<file path="src/rtl/tab_hash_pkg.sv">
// Shared types and address helper for the tabulation-hash sequencer.
// Table entry (chunk*256 + byte)*4 + k holds hash function k's value.
package tab_hash_pkg;

  localparam int CHUNK_BITS        = 8;
  localparam int ENTRIES_PER_CHUNK = 256;

  typedef enum logic [1:0] {
    IDLE = 2'd0,
    RUN  = 2'd1,
    DONE = 2'd2
  } seq_state_t;

  // Base address of the four consecutive words for (chunk, byte).
  function automatic int unsigned tbl_index(input int unsigned chunk,
                                            input int unsigned byte_v);
    return (chunk * ENTRIES_PER_CHUNK + byte_v) * 4;
  endfunction

endpackage

</file>
<file path="src/rtl/tab_hash_sequencer_if.sv">
// Bundles requester, table and consumer signals of the tabulation-hash sequencer.
// Handshakes: a transfer happens on a rising clk edge where valid and ready are
// both high; valid never waits on ready, and a valid that drops before ready is
// simply withdrawn (requests are not sticky).
interface tab_hash_sequencer_if #(
  parameter int NREQ       = 2,
  parameter int KEY_CHUNKS = 4,
  parameter int DBITS      = 32,
  parameter int TADDR_W    = $clog2(KEY_CHUNKS * 256 * 4),
  parameter int ID_W       = (NREQ > 1) ? $clog2(NREQ) : 1
);
  logic [NREQ-1:0]              req_valid;
  logic [NREQ*KEY_CHUNKS*8-1:0] req_key;
  logic [NREQ-1:0]              req_ready;
  logic [TADDR_W-1:0]           tbl_addr;
  logic [DBITS-1:0]             tbl_data1;
  logic [DBITS-1:0]             tbl_data2;
  logic [DBITS-1:0]             tbl_data3;
  logic [DBITS-1:0]             tbl_data4;
  logic                         out_valid;
  logic                         out_ready;
  logic [4*DBITS-1:0]           out_hash;
  logic [ID_W-1:0]              out_id;

  modport slave (
    input  req_valid, req_key, tbl_data1, tbl_data2, tbl_data3, tbl_data4, out_ready,
    output req_ready, tbl_addr, out_valid, out_hash, out_id
  );

  modport master (
    output req_valid, req_key, tbl_data1, tbl_data2, tbl_data3, tbl_data4, out_ready,
    input  req_ready, tbl_addr, out_valid, out_hash, out_id
  );
endinterface

</file>
<file path="src/rtl/tab_hash_sequencer_rr_arbiter.sv">
// Round-robin arbiter: one-hot grant, search starts one past the last accepted
// requester; the pointer only moves when a grant is actually accepted.
module rr_arbiter #(
  parameter int NREQ = 2,
  parameter int ID_W = (NREQ > 1) ? $clog2(NREQ) : 1
) (
  input  logic            clk,
  input  logic            rst_n,
  input  logic [NREQ-1:0] req_i,
  input  logic            en_i,
  input  logic            accept_i,
  output logic [NREQ-1:0] gnt_o,
  output logic [ID_W-1:0] gnt_id_o
);

  logic [ID_W-1:0] ptr_q, ptr_d;
  logic [ID_W-1:0] cand;
  logic            found;

  always_comb begin
    gnt_o    = '0;
    gnt_id_o = '0;
    found    = 1'b0;
    cand     = '0;
    for (int off = 1; off <= NREQ; off++) begin
      cand = ID_W'((int'(ptr_q) + off) % NREQ);
      if (en_i && !found && req_i[cand]) begin
        found       = 1'b1;
        gnt_o[cand] = 1'b1;
        gnt_id_o    = cand;
      end
    end
  end

  assign ptr_d = accept_i ? gnt_id_o : ptr_q;

  // Pointer resets to the last requester so requester 0 wins first.
  always_ff @(posedge clk or negedge rst_n) begin
    if (!rst_n) ptr_q <= ID_W'(NREQ - 1);
    else        ptr_q <= ptr_d;
  end

endmodule

</file>
<file path="src/rtl/tab_hash_sequencer.sv">
// Computes four tabulation hashes of an arbitrated key, one 8-bit chunk per
// cycle, by XOR-accumulating the four table words returned for each chunk.
module tab_hash_sequencer
  import tab_hash_pkg::*;
#(
  parameter int NREQ       = 2,
  parameter int KEY_CHUNKS = 4,
  parameter int DBITS      = 32,
  parameter int TADDR_W    = $clog2(KEY_CHUNKS * 256 * 4)
) (
  input  logic                 clk,
  input  logic                 rst_n,
  tab_hash_sequencer_if.slave  bus,
  output seq_state_t           dbg_state_o
);

  localparam int ID_W = (NREQ > 1) ? $clog2(NREQ) : 1;
  localparam int KW   = KEY_CHUNKS * CHUNK_BITS;
  localparam int CW   = (KEY_CHUNKS > 1) ? $clog2(KEY_CHUNKS) : 1;
  localparam int HW   = 4 * DBITS;

  seq_state_t      state_q, state_d;
  logic [CW-1:0]   chunk_q, chunk_d;
  logic [KW-1:0]   key_q, key_d;
  logic [ID_W-1:0] id_q, id_d;
  logic [HW-1:0]   acc_q, acc_d;

  logic [NREQ-1:0] gnt;
  logic [ID_W-1:0] gnt_id;
  logic            arb_en;
  logic            accept;
  logic [KW-1:0]   key_sel;
  logic [7:0]      cur_byte;

  // Grants are withheld while reset is asserted so req_ready reads 0 then.
  assign arb_en = (state_q == IDLE) && rst_n;
  assign accept = |(bus.req_valid & gnt);

  rr_arbiter #(.NREQ(NREQ), .ID_W(ID_W)) u_arb (
    .clk      (clk),
    .rst_n    (rst_n),
    .req_i    (bus.req_valid),
    .en_i     (arb_en),
    .accept_i (accept),
    .gnt_o    (gnt),
    .gnt_id_o (gnt_id)
  );

  always_comb begin
    key_sel = '0;
    for (int i = 0; i < NREQ; i++) begin
      if (gnt_id == ID_W'(i)) key_sel = bus.req_key[i*KW +: KW];
    end
  end

  // Address is formed only from latched key/chunk, never from req_* inputs.
  always_comb begin
    cur_byte = '0;
    for (int c = 0; c < KEY_CHUNKS; c++) begin
      if (chunk_q == CW'(c)) cur_byte = key_q[c*CHUNK_BITS +: CHUNK_BITS];
    end
  end

  always_comb begin
    state_d = state_q;
    chunk_d = chunk_q;
    key_d   = key_q;
    id_d    = id_q;
    acc_d   = acc_q;
    case (state_q)
      IDLE: begin
        if (accept) begin
          key_d   = key_sel;
          id_d    = gnt_id;
          acc_d   = '0;
          chunk_d = '0;
          state_d = RUN;
        end
      end
      RUN: begin
        acc_d   = acc_q ^ {bus.tbl_data4, bus.tbl_data3, bus.tbl_data2, bus.tbl_data1};
        chunk_d = chunk_q + 1'b1;
        if (chunk_q == CW'(KEY_CHUNKS - 1)) state_d = DONE;
      end
      DONE: begin
        if (bus.out_ready) state_d = IDLE;
      end
      default: state_d = IDLE;
    endcase
  end

  always_ff @(posedge clk or negedge rst_n) begin
    if (!rst_n) begin
      state_q <= IDLE;
      chunk_q <= '0;
      key_q   <= '0;
      id_q    <= '0;
      acc_q   <= '0;
    end else begin
      state_q <= state_d;
      chunk_q <= chunk_d;
      key_q   <= key_d;
      id_q    <= id_d;
      acc_q   <= acc_d;
    end
  end

  assign bus.req_ready = gnt;
  assign bus.tbl_addr  = (state_q == RUN)
                         ? TADDR_W'(tbl_index(32'(chunk_q), 32'(cur_byte)))
                         : '0;
  assign bus.out_valid = (state_q == DONE);
  assign bus.out_hash  = acc_q;
  assign bus.out_id    = id_q;
  assign dbg_state_o   = state_q;

endmodule

</file>
<file path="src/flat_wrapper.sv">
// flat-port wrapper written by rule: the top's interface ports become plain ports
module tab_hash_sequencer_flat import tab_hash_pkg::*;
#(
  parameter int NREQ       = 2,
  parameter int KEY_CHUNKS = 4,
  parameter int DBITS      = 32,
  parameter int TADDR_W    = $clog2(KEY_CHUNKS * 256 * 4)
)
  (clk, rst_n, dbg_state_o, bus_req_valid, bus_req_key, bus_tbl_data1, bus_tbl_data2, bus_tbl_data3, bus_tbl_data4, bus_out_ready, bus_req_ready, bus_tbl_addr, bus_out_valid, bus_out_hash, bus_out_id);
  tab_hash_sequencer_if #(.NREQ(NREQ), .KEY_CHUNKS(KEY_CHUNKS), .DBITS(DBITS), .TADDR_W(TADDR_W)) bus_i ();
  input  logic clk;
  input  logic rst_n;
  output seq_state_t dbg_state_o;
  input wire logic [$bits(bus_i.req_valid)-1:0] bus_req_valid;
  input wire logic [$bits(bus_i.req_key)-1:0] bus_req_key;
  input wire logic [$bits(bus_i.tbl_data1)-1:0] bus_tbl_data1;
  input wire logic [$bits(bus_i.tbl_data2)-1:0] bus_tbl_data2;
  input wire logic [$bits(bus_i.tbl_data3)-1:0] bus_tbl_data3;
  input wire logic [$bits(bus_i.tbl_data4)-1:0] bus_tbl_data4;
  input wire logic [$bits(bus_i.out_ready)-1:0] bus_out_ready;
  output wire logic [$bits(bus_i.req_ready)-1:0] bus_req_ready;
  output wire logic [$bits(bus_i.tbl_addr)-1:0] bus_tbl_addr;
  output wire logic [$bits(bus_i.out_valid)-1:0] bus_out_valid;
  output wire logic [$bits(bus_i.out_hash)-1:0] bus_out_hash;
  output wire logic [$bits(bus_i.out_id)-1:0] bus_out_id;
  assign bus_i.req_valid = bus_req_valid;
  assign bus_i.req_key = bus_req_key;
  assign bus_i.tbl_data1 = bus_tbl_data1;
  assign bus_i.tbl_data2 = bus_tbl_data2;
  assign bus_i.tbl_data3 = bus_tbl_data3;
  assign bus_i.tbl_data4 = bus_tbl_data4;
  assign bus_i.out_ready = bus_out_ready;
  assign bus_req_ready = bus_i.req_ready;
  assign bus_tbl_addr = bus_i.tbl_addr;
  assign bus_out_valid = bus_i.out_valid;
  assign bus_out_hash = bus_i.out_hash;
  assign bus_out_id = bus_i.out_id;
  tab_hash_sequencer #(.NREQ(NREQ), .KEY_CHUNKS(KEY_CHUNKS), .DBITS(DBITS), .TADDR_W(TADDR_W)) u_core (.clk(clk), .rst_n(rst_n), .bus(bus_i), .dbg_state_o(dbg_state_o));
endmodule
</file>
<file path="config.mk">
export PLATFORM = asap7
export DESIGN_NAME = tab_hash_sequencer_flat
export DESIGN_NICKNAME = d
export VERILOG_FILES = /design/src/rtl/tab_hash_pkg.sv /design/src/rtl/tab_hash_sequencer_if.sv /design/src/rtl/tab_hash_sequencer_rr_arbiter.sv /design/src/rtl/tab_hash_sequencer.sv /design/src/flat_wrapper.sv
export SDC_FILE = /design/constraint.sdc
export NUM_CORES = 1
export LEC_CHECK = 0
export CAP_MARGIN = 20
export CORE_ASPECT_RATIO = 2
export CORE_MARGIN = 1
export CORE_UTILIZATION = 60
export CORNER = TC
export CTS_CLUSTER_SIZE = 24
export DETAILED_ROUTE_END_ITERATION = 16
export DONT_BUFFER_PORTS = 1
export GPL_TIMING_DRIVEN = 0
export PLACE_DENSITY_LB_ADDON = 0.3
export SLEW_MARGIN = 20
export SYNTH_ARGS = -nofsm -noshare
export SYNTH_HDL_FRONTEND = slang
export SYNTH_SLANG_ARGS = --single-unit
</file>
<file path="constraint.sdc">
# times in ps, capacitances in fF
create_clock -name clk -period 342 [get_ports clk]
set_input_delay 51.3 -clock clk [delete_from_list [all_inputs] [get_ports clk]]
set_output_delay 51.3 -clock clk [all_outputs]
set_load 1 [all_outputs]
</file>
<file path="asap7_excerpts/config.mk">
# From asap7/config.mk (excerpt)
# The design's config.mk overrides what is set with ?=.
export DONT_USE_CELLS          = *x1p*_ASAP7* *xp*_ASAP7*
export DONT_USE_CELLS          += SDF* ICG*
export IO_PLACER_H             ?= M4
export IO_PLACER_V             ?= M5
export PLACE_DENSITY ?= 0.60
export MIN_ROUTING_LAYER       ?= M2
export MIN_CLK_ROUTING_LAYER   ?= M4
export MAX_ROUTING_LAYER       ?= M7
</file>
<file path="asap7_excerpts/tech.lef">
# From asap7/lef/asap7_tech_1x_201209.lef (excerpt)
LAYER M2
  TYPE ROUTING ;
  DIRECTION HORIZONTAL ;
  WIDTH 0.018 ;
  PITCH 0.045 0.036 ;
END M2
LAYER M3
  TYPE ROUTING ;
  DIRECTION VERTICAL ;
  PITCH 0.036 ;
  WIDTH 0.018 ;
END M3
LAYER M4
  TYPE ROUTING ;
  DIRECTION HORIZONTAL ;
  PITCH 0.048 ;
  WIDTH 0.024 ;
END M4
LAYER M5
  TYPE ROUTING ;
  DIRECTION VERTICAL ;
  PITCH 0.048 ;
  WIDTH 0.024 ;
END M5
LAYER M6
  TYPE ROUTING ;
  DIRECTION HORIZONTAL ;
  PITCH 0.064 ;
  WIDTH 0.032 ;
END M6
LAYER M7
  TYPE ROUTING ;
  DIRECTION VERTICAL ;
  PITCH 0.064 ;
  WIDTH 0.032 ;
  TYPE ROUTING ;
  DIRECTION VERTICAL ;
END M7
# From asap7/lef/asap7sc7p5t_28_R_1x_220121a.lef (excerpt)
SITE asap7sc7p5t
  CLASS CORE ;
  SIZE 0.054 BY 0.270 ;
END asap7sc7p5t
</file>
<file path="asap7_excerpts/setRC.tcl">
# From asap7/setRC.tcl (excerpt)
# kohm/um and fF/um, for estimates until the routed wires are extracted.
set_layer_rc -layer M2 -resistance 4.62311E-02 -capacitance 1.84542E-01
set_layer_rc -layer M3 -resistance 3.63251E-02 -capacitance 1.53955E-01
set_layer_rc -layer M4 -resistance 2.03083E-02 -capacitance 1.89434E-01
set_layer_rc -layer M5 -resistance 1.93005E-02 -capacitance 1.71593E-01
set_layer_rc -layer M6 -resistance 1.18619E-02 -capacitance 1.76146E-01
set_layer_rc -layer M7 -resistance 1.25311E-02 -capacitance 1.47030E-01
set_wire_rc -signal -resistance 3.23151E-02 -capacitance 1.73323E-01
set_wire_rc -clock -resistance 5.13971E-02 -capacitance 1.44549E-01
</file>
<file path="asap7_excerpts/cells.lib">
/* Excerpt of the cell library that the flow read, with its values unchanged. Cells: for some kinds
   of gate, the type with the most instances after synthesis of the first run. Some cells of the
   worst setup path after synthesis of the first run are included. Delay tables are given for some
   arcs of that path. Of an arc's conditions, only those that set its delay on the path are kept.
   All files have the units and conditions of the first. Everything else is left out. */
/* asap7/lib/NLDM/asap7sc7p5t_AO_RVT_TT_nldm_211120.lib.gz */
library (asap7sc7p5t_AO_RVT_TT_nldm_211120) {
  delay_model : table_lookup;
  capacitive_load_unit (1,ff);
  leakage_power_unit : "1pW";
  time_unit : "1ps";
  voltage_unit : "1V";
  nom_temperature : 25;
  nom_voltage : 0.7;
  operating_conditions (PVT_0P7V_25C) {
    process : 1;
    temperature : 25;
    voltage : 0.7;
  }
  lu_table_template (delay_template_7x7_x1) {
    variable_1 : input_net_transition;
    variable_2 : total_output_net_capacitance;
  }
  cell (AO211x2_ASAP7_75t_R) {
    area : 0.23328;
    pin (Y) {
      direction : output;
      function : "(A1 * A2) + (B) + (C)";
      timing () {
        related_pin : "C";
        timing_sense : positive_unate;
        timing_type : combinational;
        when : "(A1 * !A2 * !B)";
        cell_rise (delay_template_7x7_x1) {
          index_1 ("5, 10, 20, 40, 80, 160, 320");
          index_2 ("1.44, 2.88, 5.76, 11.52, 23.04, 46.08, 92.16");
          values ( \
            "21.3322, 24.9741, 31.28, 42.9809, 65.8934, 111.542, 202.704", \
            "22.8735, 26.5072, 32.8108, 44.5207, 67.4417, 113.068, 204.24", \
            "26.2996, 29.9172, 36.2178, 47.943, 70.8731, 116.523, 207.684", \
            "32.4685, 36.096, 42.4712, 54.2034, 77.1331, 122.813, 213.991", \
            "41.2184, 45.1207, 51.6193, 63.5312, 86.5708, 132.123, 223.266", \
            "53.7444, 57.9709, 64.7911, 76.8208, 99.8414, 145.43, 236.635", \
            "71.5439, 76.4617, 83.9012, 96.1921, 119.259, 164.929, 256.28" \
          );
        }
      }
    }
    pin (A1) {
      direction : input;
      capacitance : 0.904652;
    }
    pin (A2) {
      direction : input;
      capacitance : 0.85239;
    }
    pin (B) {
      direction : input;
      capacitance : 0.820134;
    }
    pin (C) {
      direction : input;
      capacitance : 0.859869;
    }
  }
  cell (AO21x1_ASAP7_75t_R) {
    area : 0.08748;
    leakage_power () {
      value : 121.333;
    }
    pin (Y) {
      direction : output;
      function : "(A1 * A2) + (B)";
    }
    pin (A1) {
      direction : input;
      capacitance : 0.556025;
    }
    pin (A2) {
      direction : input;
      capacitance : 0.57002;
    }
    pin (B) {
      direction : input;
      capacitance : 0.570737;
    }
  }
}
/* asap7/lib/NLDM/asap7sc7p5t_INVBUF_RVT_TT_nldm_220122.lib.gz */
library (asap7sc7p5t_INVBUF_RVT_TT_nldm_211120) {
  lu_table_template (delay_template_7x7_x1) {
    variable_1 : input_net_transition;
    variable_2 : total_output_net_capacitance;
  }
  cell (BUFx6f_ASAP7_75t_R) {
    area : 0.1458;
    pin (Y) {
      direction : output;
      function : "A";
      timing () {
        related_pin : "A";
        timing_sense : positive_unate;
        timing_type : combinational;
        cell_rise (delay_template_7x7_x1) {
          index_1 ("5, 10, 20, 40, 80, 160, 320");
          index_2 ("2.88, 5.76, 11.52, 23.04, 46.08, 92.16, 184.32");
          values ( \
            "14.6889, 17.1104, 21.3629, 29.3102, 44.8283, 75.684, 137.297", \
            "16.4199, 18.8364, 23.095, 31.0416, 46.5694, 77.4367, 139.047", \
            "19.7255, 22.1322, 26.3731, 34.3126, 49.7557, 80.5637, 142.182", \
            "24.7103, 27.1907, 31.4782, 39.4574, 54.9336, 85.8037, 147.427", \
            "31.5073, 34.1041, 38.4662, 46.4557, 61.9693, 92.7839, 154.335", \
            "40.4254, 43.3018, 47.886, 55.9021, 71.342, 102.21, 164.215", \
            "51.7087, 55.0676, 60.1395, 68.4044, 83.7605, 114.497, 176.085" \
          );
        }
      }
    }
    pin (A) {
      direction : input;
      capacitance : 1.20287;
    }
  }
  cell (INVx1_ASAP7_75t_R) {
    area : 0.04374;
    leakage_power () {
      value : 51.1588;
    }
    pin (Y) {
      direction : output;
      function : "!A";
    }
    pin (A) {
      direction : input;
      capacitance : 0.619928;
    }
  }
}
/* asap7/lib/NLDM/asap7sc7p5t_SEQ_RVT_TT_nldm_220123.lib */
library (asap7sc7p5t_SEQ_RVT_TT_nldm_220123) {
  cell (DFFASRHQNx1_ASAP7_75t_R) {
    area : 0.37908;
    leakage_power () {
      value : 288.555;
    }
    pin (QN) {
      direction : output;
      function : "IQN";
    }
    pin (CLK) {
      direction : input;
      capacitance : 0.462899;
    }
    pin (D) {
      direction : input;
      capacitance : 0.561679;
    }
    pin (RESETN) {
      direction : input;
      capacitance : 0.73979;
    }
    pin (SETN) {
      direction : input;
      capacitance : 1.07945;
    }
    ff (IQN,IQNN) {
      clear : "!SETN";
      clocked_on : "CLK";
      next_state : "!D";
      preset : "!RESETN";
    }
  }
}
/* asap7/lib/NLDM/asap7sc7p5t_SIMPLE_RVT_TT_nldm_211120.lib.gz */
library (asap7sc7p5t_SIMPLE_RVT_TT_nldm_211120) {
  cell (AND3x4_ASAP7_75t_R) {
    area : 0.20412;
    leakage_power () {
      value : 282.243;
    }
    pin (Y) {
      direction : output;
      function : "(A * B * C)";
    }
    pin (A) {
      direction : input;
      capacitance : 0.994911;
    }
    pin (B) {
      direction : input;
      capacitance : 0.952843;
    }
    pin (C) {
      direction : input;
      capacitance : 0.984791;
    }
  }
  cell (OR3x1_ASAP7_75t_R) {
    area : 0.08748;
    leakage_power () {
      value : 98.7865;
    }
    pin (Y) {
      direction : output;
      function : "(A) + (B) + (C)";
    }
    pin (A) {
      direction : input;
      capacitance : 0.591509;
    }
    pin (B) {
      direction : input;
      capacitance : 0.553062;
    }
    pin (C) {
      direction : input;
      capacitance : 0.553348;
    }
  }
}
</file>
* Word-level counts from Yosys, hierarchy flattened *
Cells that the tools add are included.
Widths: inputs -> output; s select.

operators by class
  $add $sub $neg = 4
  $lt $le $gt $ge = 4
  equal/unequal tests = 8
  multiplexer cells = 27
  bitwise operators = 3
  reduce and logical (&&, ||, !) cells = 14

operator list
  cell                 count
  $pmux 128 s2         1
  $mux 128             1
  $xor 128x128->128    1
  $mux 32              1
  $mux 8               4
  $mux 12              1
  $mux 2               6
  $add 10x8->10        1
  $mux 1               9
  $eq 2x2->1 const B   3
  $logic_and 1x1->1    6
  $pmux 2 s3           1
  $eq 2x1->1 const B   2
  $logic_not 2->1      2
  $lt 1x2->1 const B   2
  $ne 2x2->1 const B   2
  $pmux 2 s2           1
  $reduce_and 2->1     2
  $reduce_and 3->1     1
  $add 1x1->1 const B  2
  $add 2x1->2 const B  1
  $and 2x2->2          1
  $demux 1 s1          2
  $ge 1x1->1 const B   2
  5 further kinds      5

storage, ports and cells
  flip-flop bits (word level) = 166
  input port bits = 197
  output and inout bits = 146
  logic and storage cells = 66

* Longest topological paths before layout *
Gate-level depths: netlist of the first run.

  word-level depth = 13
  mapped depth = 8
  gate-level depth less buffers = 5

* Hierarchy *
Synthesis of the first run repeated with hierarchy kept, for this count alone.

second synthesis, totals
  cell total of the unflattened synthesis = 1141
  area, all modules = 157.274 um^2

by module, submodules not included
  module              instances  cells an instance  area each (um^2)  seq. area each (um^2)
  tab_hash_sequencer  1          1131               156.108           62.548
  rr_arbiter          1          10                 1.166             0.379

* Least setup slack after synthesis of the first run *
No wires, ideal clock.

  kind = reg2out
  start point = register u_core.state_q[0] (netlist: u_core.dbg_state_o[0])
  end point = output port bus_req_ready[1]
  arrival time = 212.8 ps
  data required time = 290.7 ps
  slack = 77.9 ps
  stages on the path, launching flop included = 7
  buffers on the path = 3
  path through = DFFASRHQNx1 NAND3x2 AO211x2 BUFx6f INVx6 BUFx12f BUFx2

on the way
  cells in the longest elaborated chain, start to end = 8
  elaborated cells between the ends (all ways) = 10
  those cells by class = mux (3); bitwise (1); reduce/logical (6)

RTL lines
  what                            RTL line                             RTL
  start, declared                 tab_hash_sequencer.sv:22             seq_state_t state_q, state_d;
  start signal, assigned          tab_hash_sequencer.sv:100            state_q <= state_d;
  $logic_not 2->1 (*)             tab_hash_sequencer.sv:36             assign arb_en = (state_q == IDLE) && rst_n;
  $logic_and 1x1->1 (*)           tab_hash_sequencer.sv:36
  $logic_and 1x1->1               tab_hash_sequencer_rr_arbiter.sv:27  if (en_i && !found && req_i[cand]) begin
  $mux 1                          tab_hash_sequencer_rr_arbiter.sv:27
  $logic_not 1->1                 tab_hash_sequencer_rr_arbiter.sv:27
  $logic_and 1x1->1 (2 in a row)  tab_hash_sequencer_rr_arbiter.sv:27
  $mux 2 (*)                      tab_hash_sequencer_rr_arbiter.sv:27
  end, declared                   flat_wrapper.sv:21                   output wire logic [$bits(bus_i.req_ready)-1:0] bus_req_ready;

Every way passes the cells marked *; elsewhere a longest branch is shown, timed or not.

* Worst setup path after layout of the first run *
  start point = register u_core.chunk_q[0]
  end point = output port bus_tbl_addr[9]

on the way
  cells in the longest elaborated chain, start to end = 7
  elaborated cells between the ends (all ways) = 10
  those cells by class = add/sub (1); eq/ne (3); mux (5); reduce/logical (1)

RTL lines
  what                    RTL line                   RTL
  start, declared         tab_hash_sequencer.sv:23   logic [CW-1:0] chunk_q, chunk_d;
  start signal, assigned  tab_hash_sequencer.sv:101  chunk_q <= chunk_d;
  $logic_not 2->1         tab_hash_sequencer.sv:60   if (chunk_q == CW'(c)) cur_byte = key_q[c*CHUNK_BITS +: CHUNK_BITS];
  $mux 8 (3 in a row)     tab_hash_sequencer.sv:60
  $mux 8 (*)              tab_hash_sequencer.sv:60
  $add 10x8->10 (*)       tab_hash_pkg.sv:17         return (chunk * ENTRIES_PER_CHUNK + byte_v) * 4;
  $mux 12 (*)             tab_hash_sequencer.sv:110  ? TADDR_W'(tbl_index(32'(chunk_q), 32'(cur_byte)))
  end, declared           flat_wrapper.sv:22         output wire logic [$bits(bus_i.tbl_addr)-1:0] bus_tbl_addr;

Marks and branches as above.

* Cells and area after synthesis of the first run, for the excerpt's cell types *
instances and area
  cell type                      count  area of all instances (um^2)
  INVx1                          280    12.247
  DFFASRHQNx1                    166    62.927
  AO21x1                         131    11.460
  OR3x1                          128    11.197
  AND3x4                         117    23.882
  BUFx6f                         10     1.458
  AO211x2                        1      0.233
  types not in the excerpt (22)  226    26.011
  total                          1059   149.416

* Worst setup path after synthesis of the first run, arc by arc *
No wires, ideal clock.

start of the path
  kind = reg2out
  launch clock arrival = 0.0 ps

arcs
  cell type    timing arc  edges         input transition (ps)  load capacitance (fF)  cell delay (ps)  output arrival (ps)
  DFFASRHQNx1  CLK to QN   rise to fall  0.0                    5.89                   79.4             79.4
  NAND3x2      B to Y      fall to rise  57.2                   1.42                   27.6             107.0
  AO211x2      C to Y      rise to rise  26.6                   1.20                   27.7             134.8
  BUFx6f       A to Y      rise to rise  12.4                   10.45                  23.1             157.9
  INVx6        A to Y      rise to fall  19.6                   9.91                   13.8             171.7
  BUFx12f      A to Y      fall to fall  15.8                   9.20                   21.6             193.3
  BUFx2        A to Y      fall to fall  10.8                   1.00                   19.5             212.8

end of the path
  arrival time = 212.8 ps
  data required time = 290.7 ps
  slack = 77.9 ps

==> summary.md, run 1 <==
| Metric | Value |
|---|---|
| Yosys reg bits | 166 |
| DRT Pass-1 Iters | 4 |
| Final hold violations | 0 |
| Clk sinks | 166 |
| Nets | 1612 |
| TritonCTS clock tree | done |
| Finished Layout Cells | 1591 |
| P_leak | 127.2 nW |
| Initial Utilization | 60.67% |
| Detail Route Antenna Nets | 0 |
| Hold_sp | bus_tbl_data2[26] |
| Congestion Overflow GR | 0 |
| Worst vdd ir | 13.11 mV |
| Clock slew at reported path FFs | 13 ps |
| Placed Area | around 160 µm² |
| Slew Viols, Final | 0 |
| Cell area after layout | 182.0 µm² |
| Period utilisation layout | a little under 100% |
| Cell area power density | 22560 nW/µm² |
| Setup tns final | 0 ps |
| First-pass GRT wire length | 5612 µm |
| Die Ht | 24.32 µm |
| CP required | roughly 290 ps |
| Vias | 10980 |
| Critical path endpoint category | output port |
| GRT Overall Usage | 14.10% |
| Critical Path AT | 281 ps |
| Die width | 13.16 µm |
| Total die area | 320.0 µm² |
| Syn Std Cell Area | ~150 µm² |
| FF-to-FF Start | u_core.dbg_state_o[0] |
| Crit Reg-Reg Endpoint | u_core.key_q[4] |
| Nature of the critical path startpoint | flop |
| DP Cell Count | 1389 |
| Share of cells above drive strength 1 | 29.43% |
| Yosys cell types | 29 |
| Maxcap violations | 0 |
| H-tree depth | 4 |
| Area Overhead vs Synth | 21.83% |
| Diodes inserted | 0 |
| Post-DP HPWL | 2735 µm |
| Status | finished clean |
| Worst slew pin tran | approximately 140 ps |
| Worst slew margin | between 50 and 60% |
| Unrepaired setup endpoints after global routing | false |
| Clock Skew | 7.663 ps |
| Drt via density | 6.898 |
| Final core occ | 73.91% |
| DR iter-0 viols | 164 |
| Mapped Cells | 1059 |
| R2R Setup Slk | 30 ps |
| Post-synthesis sequential area ratio | 42.12% |
| Hold Path Class | in2reg |
| Row cnt | 82 |
| Peak Freq | 3006 MHz |
| Routed wire length | 3770 µm |
| FF-to-FF path depth | 10 |
| TritonCTS buffer count | 17 |
| Min cycle time layout | between 300 and 400 ps |
| Crit Path Class | reg2out |
| IO Count | approximately 340 |
| Clk root buf | BUFx8 |
| Vias in the first global route | about 11000 |
| Final Setup Violations | 0 |
| # DRC | 0 |
| CORE AREA | around 250 µm² |
| # port buffers | 0 |
| Largest net degree at the start of global routing | 167 |
| Skew-Pair Late Insertion Delay | 80 ps |
| Wirelength per Cell | 2.370 µm |
| Hold depth | 2 |
| Synth Area per Inst | 0.1411 µm² |
| Synth warnings | 1 |
| Crit-path max FO | 10 |
| GPL Wtd Cong | 0.5778 |
| Clock tree buffer depth | 2 |
| Hold EP | u_core.bus.out_hash[58] |
==> critical path: stages (launching register included) <==
cell and delay, ps:
DFFASRHQNx1 54, BUFx3 31, BUFx2 40, NAND2x1 13, OA211x2 36, OA21x2 26
==> sequential cells by signal (all words and copies together) (netlist names) <==
name and cells:
u_core.chunk_q 2, u_core.u_arb.ptr_q 1, u_core.key_q 32, u_core.dbg_state_o 2
u_core.bus.out_id 1, u_core.bus.out_hash 128
==> what timing repair did <==
action | CTS | global route
setup buffers | 3 | 0
endpoints found under the hold margin | 214 | 51
endpoints found under the setup margin | 9 | 2
hold buffers | 146 | 22
==> layer usage <==
metal	vias to the layer above	part of all wire (%)	track usage (%)	wire length [µm]
M1	3919	-	-	-
M2	5792	24	21.74	910
M3	1036	52	31.39	1964
M4	220	16	8.946	614
M5	6	7.3	7.049	277
M6	2	0.027	0	1
M7	-	0.027	0	1
==> stage by stage <==
| stage | hold slack, ps | power (mW) | setup slack, ps |
|---|---|---|---|
| 6_report | 2.595 | 4.107 | 9.372 |
| 5_1_grt | 0.02877 | 4.227 | 0.2389 |
| 4_1_cts | 0.005350 | 4.091 | 4.704 |
| 3_5_place_dp | 32.84 | 3.308 | 60.20 |
| 3_3_place_gp | 32.84 | 3.270 | 60.44 |
| 2_1_floorplan | 24.63 | 3.060 | 77.93 |
==> how the worst max path moves through the flow <==
stage | startpoint | to | slack (ps) | cells past startpoint
after CTS | u_core.dbg_state_o[0] | bus_req_ready[1] | 5 | 7
after detailed placement | u_core.dbg_state_o[0] | bus_req_ready[1] | 60 | 6
after global placement | u_core.dbg_state_o[0] | bus_req_ready[1] | 60 | 6
after floorplan | u_core.dbg_state_o[0] | bus_req_ready[1] | 78 | 6
after global routing | u_core.chunk_q[0] | bus_tbl_addr[9] | 0.2 | 5
final | u_core.chunk_q[0] | bus_tbl_addr[9] | 9 | 5
==> final cells by class <==
type / count / area (µm²)
Tie cell: 168 / 7.348
Inverter: 282 / 12.48
Buffer: 67 / 8.777
Multi-Input combinational cell: 540 / 64.91
Sequential cell: 166 / 62.93
Fill cell: 1074 / 64.25
Clock buffer: 27 / 6.969
Tap cell: 164 / 4.782
Clock inverter: 4 / 0.3499
Timing Repair Buffer: 173 / 13.49
==> power by group <==
part	total, mW	internal, mW	leakage, nW	switching [mW]
combinational	2.23	1.22	86.6	1.01
sequential	1.21	1.02	29.5	0.187
clock	0.667	0.428	11.2	0.239
==> logic make-up (layout without fill, tap and decap cells) <==
logic type      after synthesis  count (layout)  share of synthesized area, %
other cells                   2             168                       0.05855
buf+inv                     351             553                         14.38
compound gates              226             226                         15.71
simple gates                314             314                         27.73
flops                       166             166                         42.12
==> synthesized netlist by cell type <==
cell	instances	share of area, %
INVx1	280	8.2
DFFASRHQNx1	166	42
AO21x1	131	7.7
OR3x1	128	7.5
AND3x4	117	16
NAND2x1	48	2.8
AOI21x1	32	2.5
AOI22x1	32	3.1
BUFx2	26	1.3
OA211x2	17	1.3
AND3x1	16	0.94
BUFx12f	15	2.6
BUFx3	12	0.70
BUFx6f	10	0.98
OA21x2	8	0.55
BUFx4f	4	0.31
OAI21x1	3	0.23
AO32x1	2	0.16
BUFx5	2	0.16
AND2x2	1	0.059
AND2x4	1	0.098
AO211x2	1	0.16
INVx4	1	0.059
INVx6	1	0.078
NAND2x2	1	0.098
NAND3x2	1	0.20
NOR2x1	1	0.059
TIEHIx1	1	0.029
TIELOx1	1	0.029
==> placed cells by master, fill, tap and decap left out, types with 2 or more instances in the layout <==
cell type,netlist,final
TIELOx1,1,2
OA21x2,8,8
TIEHIx1,1,166
DFFASRHQNx1,166,166
AOI22x1,32,32
BUFx6f,10,11
INVx4,1,3
OA211x2,17,17
OR3x1,128,128
AND3x4,117,117
AO21x1,131,131
BUFx3,12,15
BUFx5,2,2
AND3x1,16,16
BUFx24,0,2
AOI21x1,32,32
NAND2x1,48,48
OAI21x1,3,3
BUFx12f,15,14
BUFx10,0,4
BUFx16f,0,16
BUFx8,0,6
BUFx4f,4,4
BUFx2,26,193
INVx1,280,280
AO32x1,2,2
Power figures use the tool's default switching activity.
==> inputs of run 2 (changes only) <==
- CORE_UTILIZATION: 60 -> 50
==> run 2 against run 1 <==
  * Utilization down 11 points
  * Clock skew is 1.5 ps higher
  * Combinational power about the same
  * Power decreased by 0.75%
  * Critical path type unchanged
  * Global-route usage is 2.7 points lower
  * Largest power group unchanged
  * Sequential cell count unchanged
  * Count of clock-buffer cells in the layout fell by 4
  * Cell count rose by 4.2%
  * Cell area is 2.2% higher
  * Largest cell class unchanged
==> summary.md, run 2 (synthesized netlist as in run 1, its figures left out) <==
| Metric | Value |
|---|---|
| Post-DP HPWL | 2600 µm (-4.9%) |
| Wirelength per Cell | 2.198 µm (-7.2%) |
| Vias | 10980 (+0.027%) |
| TritonCTS clock tree | done |
| Place WS | 44.12 ps (-16.07 ps) |
| # DRC | 0 (unchanged) |
| Detail Route Antenna Nets | 0 (unchanged) |
| Clk sinks | 166 (unchanged) |
| Hold_sp | bus_tbl_data1[22] |
| PnR worst setup slack | 10.68 ps (+1.304 ps) |
| Cell Chain, Critical Path | BUFx6f > BUFx3 > BUFx3 > AND3x1 > OA211x2 > BUFx3 |
| Critical Path AT | 280 ps (about the same) |
| Total die area | 376.1 µm² (+18%) |
| Crit-path max FO | 6 (-4) |
| Skew-Pair Late Insertion Delay | 82 ps (+2 ps) |
| CORE AREA | 295.2 µm² (+20%) |
| Peak Freq | 3018 MHz (+0.39%) |
| FF-to-FF Start | u_core.dbg_state_o[0] |
| GPL Wtd Cong | 0.5840 (+1.1%) |
| First-pass GRT wire length | 5395 µm (-3.9%) |
| Cell area power density | 21920 nW/µm² (-2.9%) |
| Largest register FFs | 128 (unchanged) |
| DRT Pass-1 Iters | 4 (unchanged) |
| Worst slew pin tran | 160.5 ps (+25.26 ps) |
| Worst vdd ir | 5.826 mV (-56%) |
| Most frequent cells in the layout | 280 x INVx1, 239 x BUFx2, 166 x DFFASRHQNx1, 166 x TIEHIx1, 131 x AO21x1 |
| FF-to-FF path depth | 10 (unchanged) |
| Hold Path Class | in2reg |
| Internal power | 2.649 mW (-0.67%) |
| Clock Skew | 9.134 ps (+1.471 ps) |
| Row cnt | 90 (+9.8%) |
| Slew Viols, Final | 0 (unchanged) |
| Drt via density | 6.621 (-4.0%) |
| CP dominant cell by count | BUFx3 |
| Final Setup Violations | 0 (unchanged) |
| H-tree depth | 4 (unchanged) |
| CP max stage delay | 60 ps (+6 ps) |
| Worst path slowest cell | DFFASRHQNx1 |
| Maxcap violations | 0 (unchanged) |
| Hold depth | 2 (unchanged) |
| M3 WL | 1654 µm (-16%) |
| Clock tree buffer depth | 2 (unchanged) |
| IO Count | 343 (unchanged) |
| Crit Path Class | reg2out |
| Congestion Overflow GR | 0 (unchanged) |
| M4 WL post-DR | 700 µm (+14%) |
| DR iter-0 viols | 188 (+15%) |
| Clock slew at reported path FFs | 13 ps (about the same) |
| Setup tns final | 0 ps (unchanged) |
| TritonCTS buffer count | 17 (unchanged) |
| M2 Wirelength | 1139 µm (+25%) |
| Share of cells above drive strength 1 | 31.87% (+2.4 points) |
| Vias in the first global route | 10280 (-4.0%) |
| Min cycle time layout | 331.3 ps (-1.304 ps) |
| Nature of the critical path startpoint | flop |
| Filler cells | 1383 (+29%) |
| Reg power frac | 29.5% (about the same) |
| GRT Overall Usage | 11.43% (-2.7 points) |
| # port buffers | 0 (unchanged) |
| Die Ht | 26.45 µm (+8.8%) |
| Unrepaired setup endpoints after global routing | false |
| Initial Utilization | 50.61% (-10 points) |
| Switching power total | 1.427 mW (-0.91%) |
| Crit Reg-Reg Endpoint | u_core.key_q[27] |
| Top cell family by delay on the critical path | buffers and inverters |
| Period utilisation layout | 96.88% (-0.38 points) |
| Diodes inserted | 0 (unchanged) |
| Switching Share | 35.01% (-0.056 points) |
| Hold EP | u_core.bus.out_hash[22] |
| Die width | 14.22 µm (+8.1%) |
| Status | finished clean |
| Nets | 1662 (+3.1%) |
| Logic pwr share | 54.6% (+0.2 points) |
| Routed wire length | 3645 µm (-3.3%) |
| Commonest non-fill, non-tap cell in the layout | INVx1 |
| R2R Setup Slk | 35 ps (+5 ps) |
| Area Overhead vs Synth | 24.48% |
| P_leak | 130.7 nW (+2.7%) |
| Largest net degree at the start of global routing | 167 (unchanged) |
| CP required | 291 ps (about the same) |
| Clk pwr share | 15.9% (-0.3 points) |
| Final hold violations | 0 (unchanged) |
| Worst Path Buf+Inv | 4 (+2) |
| Worst slew margin | 49.85% (-7.9 points) |
| Clk root buf | BUFx8 |
| Critical path endpoint category | output port |
[run 2: cell count changes in the layout (fill, tap and decap cells not counted)]
cell / delta
BUFx10: -2
BUFx2: +46
BUFx3: +2
BUFx4f: +1
BUFx8: -1
INVx3: +3
INVx5: +1
INVx6: +1
[run 2: layout make-up]
| cell class | instances | area, µm² | area share (%) |
|---|---|---|---|
| Tie cell | 168 | 7.348 | 3.951 |
| Multi-Input combinational cell | 540 | 64.91 | 34.90 |
| Buffer | 67 | 8.777 | 4.719 |
| Clock inverter | 9 | 0.7873 | 0.4233 |
| Timing Repair Buffer | 223 | 17.20 | 9.250 |
| Tap cell | 180 | 5.249 | 2.822 |
| Inverter | 282 | 12.48 | 6.710 |
| Clock buffer | 23 | 6.313 | 3.394 |
| Sequential cell | 166 | 62.93 | 33.83 |
[run 2: through the flow]
stage               cells  total power [mW]  utilization, %  hold slack [ps]  area [µm²]
global route         1658             4.212           63.00          0.08771       186.0
floorplan            1225             3.060               -            24.63       156.7
global placement     1405             3.252           54.84            33.45       161.9
CTS                  1611             4.067           61.64          0.09133       182.0
detailed placement   1405             3.292           54.84            33.48       161.9
finish               1658             4.076           63.00            3.335       186.0
[run 2: metal layers]
layer  up-vias  track usage [%]
M7           -                0
M6           0                0
M5           2            3.299
M4         164            7.970
M3         985            21.71
M2        5807            23.82
M1        4020                -
[run 2: how the worst max path moves through the flow]
stage,cells past startpoint,slack (ps),start,to
global route,6,0.4,u_core.dbg_state_o[1],bus_req_ready[0]
global placement,6,45,rst_n,bus_req_ready[1]
finish,6,11,u_core.dbg_state_o[1],bus_req_ready[0]
floorplan,6,78,u_core.dbg_state_o[0],bus_req_ready[1]
detailed placement,6,44,rst_n,bus_req_ready[1]
CTS,5,0.09,u_core.chunk_q[0],bus_tbl_addr[9]
[run 2: power by group through the flow]
stage                     combinational [mW]  sequential [mW]  clock, mW
final                                   2.22             1.20      0.648
after detailed placement                2.08             1.22          0
after floorplan                         1.87             1.19          0
after CTS                               2.21             1.20      0.654
after global routing                    2.32             1.22      0.675
after global placement                  2.04             1.21          0
[run 2: what timing repair did]
item                                    CTS  global route
setup buffers                             4             0
gates cloned                              0             0
endpoints found under the hold margin   239            93
hold buffers                            171            46
pin swaps                                 1             0
endpoints found under the setup margin    9            10
[run 2: worst register-to-register path, stage delays in order, from the launching register on]
cell and delay [ps]:
DFFASRHQNx1 59, BUFx6f 25, NAND3x2 17, AO211x2 28
BUFx6f 19, BUFx3 29, BUFx4f 35, NAND2x1 17
BUFx2 22, AOI22x1 15, BUFx2 22
==> inputs of run 3 (changes only) <==
- REMOVE_ABC_BUFFERS: not set -> 1
==> run 3 against run 2 <==
  * The flow now finishes with violations (negative setup slack)
  * Register-to-register slack worse by 35 ps
  * Sequential cell count is the same
  * Sequential share of layout area is 0.51 points higher
  * Largest power group unchanged
==> summary.md, run 3 (synthesized netlist as in run 1, its figures left out) <==
| Metric | Value |
|---|---|
| TritonCTS buffer count | 17 (unchanged) |
| Worst Path Buf+Inv | 5 (+1) |
| First-pass GRT wire length | 5248 µm (-2.7%) |
| Unrepaired setup endpoints after global routing | false |
| Nature of the critical path startpoint | flop |
| Die Ht | 26.45 µm (unchanged) |
| Worst path slowest cell | DFFASRHQNx1 |
| Drt via density | 6.797 (+2.7%) |
| Period utilisation layout | 100.0% (+3.2 points) |
| Post-DP HPWL | 2421 µm (-6.9%) |
| Filler cells | 1373 (-0.72%) |
| Sequential cell area | 62.93 µm² (unchanged) |
| GRT M2 Usage | 23.15% (-0.66 points) |
| Hold_sp | bus_tbl_data3[0] |
| Die width | 14.22 µm (unchanged) |
| Detail Route Antenna Nets | 0 (unchanged) |
| Top Usage Layer GRT | M2 |
| Diodes inserted | 0 (unchanged) |
| Critical path endpoint category | flop |
| Maxcap violations | 0 (unchanged) |
| GRT M4 Usage | 8.454% (+0.48 points) |
| DR iter-0 viols | 253 (+35%) |
| Peak Freq | 2923 MHz (-3.2%) |
| Share of cells above drive strength 1 | 29.55% (-2.3 points) |
| Cell area power density | 22300 nW/µm² (+1.8%) |
| Worst slew pin tran | 169.6 ps (+9.153 ps) |
| Worst slew margin | 46.99% (-2.9 points) |
| Most frequent cells in the layout | 279 x INVx1, 208 x BUFx2, 166 x DFFASRHQNx1, 166 x TIEHIx1, 130 x AO21x1 |
| PnR worst setup slack | -0.1455 ps (-10.82 ps) |
| P_leak | 126.3 nW (-3.4%) |
| Final hold violations | 0 (unchanged) |
| Logic pwr share | 53.9% (-0.7 points) |
| Vias in the first global route | 10120 (-1.5%) |
| Skew-Pair Late Insertion Delay | 81 ps (about the same) |
| Critical Path AT | 402 ps (+122 ps) |
| Crit Path Class | reg2reg |
| TritonCTS clock tree | done |
| Finished Layout Cells | 1608 (-3.0%) |
| Reg power frac | 29.6% (about the same) |
| Clk sinks | 166 (unchanged) |
| Violations in the final reports | negative setup slack |
| Routed wire length | 3561 µm (-2.3%) |
| Initial Utilization | 50.61% (unchanged) |
| Crit-path max FO | 32 (+26) |
| Vias | 10930 (-0.44%) |
| CORE AREA | 295.2 µm² (unchanged) |
| Worst Setup SP | u_core.dbg_state_o[1] |
| Area Overhead vs Synth | 22.64% |
| Worst vdd ir | 5.482 mV (-5.9%) |
| IO Count | 343 (unchanged) |
| Nets | 1613 (-2.9%) |
| FF-to-FF Start | u_core.dbg_state_o[1] |
| Hold Path Class | in2reg |
| Status | finished, violations left |
| Clock Skew | 8.785 ps (-0.3496 ps) |
| GRT Overall Usage | 11.08% (-0.35 points) |
| Multi-input gate area | 65.42 µm² (+0.79%) |
| Clk root buf | BUFx8 |
| Clock tree buffer depth | 2 (unchanged) |
| # DRC | 0 (unchanged) |
| Cell Chain, Critical Path | BUFx3 > NAND3x2 > AO21x2 > BUFx16f > BUFx12f > BUFx16f > BUFx16f > AND3x4 |
| Cell area after layout | 183.2 µm² (-1.5%) |
| Commonest non-fill, non-tap cell in the layout | INVx1 |
| Switching Share | 34.38% (-0.62 points) |
| DRT Pass-1 Iters | 4 (unchanged) |
| Placed Area | 158.8 µm² (-1.9%) |
| Wirelength per Cell | 2.215 µm (+0.73%) |
| Largest register FFs | 128 (unchanged) |
| Clk pwr share | 16.6% (+0.7 points) |
| Switching power total | 1.405 mW (-1.5%) |
| Clock slew at reported path FFs | 13 ps (about the same) |
| Total die area | 376.1 µm² (unchanged) |
| Internal power | 2.682 mW (+1.2%) |
| CP max stage delay | 60 ps (about the same) |
| Congestion Overflow GR | 0 (unchanged) |
| Largest net degree at the start of global routing | 167 (unchanged) |
| Row cnt | 90 (unchanged) |
| CP dominant cell by count | BUFx16f |
| H-tree depth | 4 (unchanged) |
| DP Cell Count | 1357 (-3.4%) |
| # port buffers | 0 (unchanged) |
| CP required | 402 ps (+111 ps) |
| GPL Wtd Cong | 0.5895 (+0.94%) |
| Min cycle time layout | 342.1 ps (+10.82 ps) |
| Top cell family by delay on the critical path | buffers and inverters |
| M3 GRT Util | 20.73% (-0.98 points) |
| Final Setup Violations | 1 (+1) |
| Slew Viols, Final | 0 (unchanged) |
## run 3: cell count changes in the layout (fill, tap and decap cells not counted), sizes merged
| cell | delta |
|---|---|
| AO211 | +1 |
| NAND2 | +1 |
| BUF | -48 |
| INV | -5 |
| AND2 | +1 |
## run 3: metrics by stage
step | utilization, % | hold WS [ps] | power [mW] | setup WS, ps | TNS (ps)
floorplan | - | 24.63 | 3.003 | -772.1 | -125321
global placement | 51.78 | 34.13 | 3.075 | -977.5 | -156078
detailed placement | 53.80 | 34.22 | 3.256 | -38.55 | -1659
CTS | 60.76 | 0.01938 | 4.078 | 3.683 | 0
global route | 62.06 | 0.01807 | 4.213 | 0.03991 | 0
finish | 62.06 | 1.883 | 4.087 | -0.1455 | -0.1455
## run 3: final timing paths
kind                                      endpoint  slack, ps  cells past startpoint
max reg2reg                 u_core.bus.out_hash[4]       -0.1                      8
min                        u_core.bus.out_hash[64]          2                      2
max in group asynchronous         u_core.key_q[26]        165                      4
min in group asynchronous  u_core.bus.out_hash[39]         10                      3
min reg2reg                     u_core.u_arb.ptr_q         57                      1
max                         u_core.bus.out_hash[4]       -0.1                      8
## run 3: power by group through the flow
stage                     clock network (mW)  logic [mW]  registers (mW)
after floorplan                            0        1.79            1.21
after global placement                     0        1.84            1.23
after detailed placement                   0        2.03            1.23
after CTS                              0.685        2.19            1.21
after global routing                   0.703        2.29            1.22
final                                  0.677        2.20            1.21
## run 3: layout make-up
class / instances / area share [%]
Inverter: 282 / 6.803
Timing Repair Buffer: 238 / 12.23
Sequential cell: 166 / 34.34
Clock inverter: 4 / 0.1750
Clock buffer: 27 / 3.875
Tap cell: 180 / 2.864
Tie cell: 168 / 4.010
Multi-Input combinational cell: 543 / 35.70
## run 3: timing repair
item	4_1_cts	5_1_grt
setup buffers	9	0
endpoints found under the hold margin	231	80
hold buffers	162	46
pin swaps	3	1
cloned	2	1
setup endpoints to repair	86	39
## run 3: metal layers
metal  share of wire (%)  wire [µm]
M4                    21        743
M2                    31       1106
M6                     0          0
M7                     0          0
M3                    45       1607
M5                   2.9        103
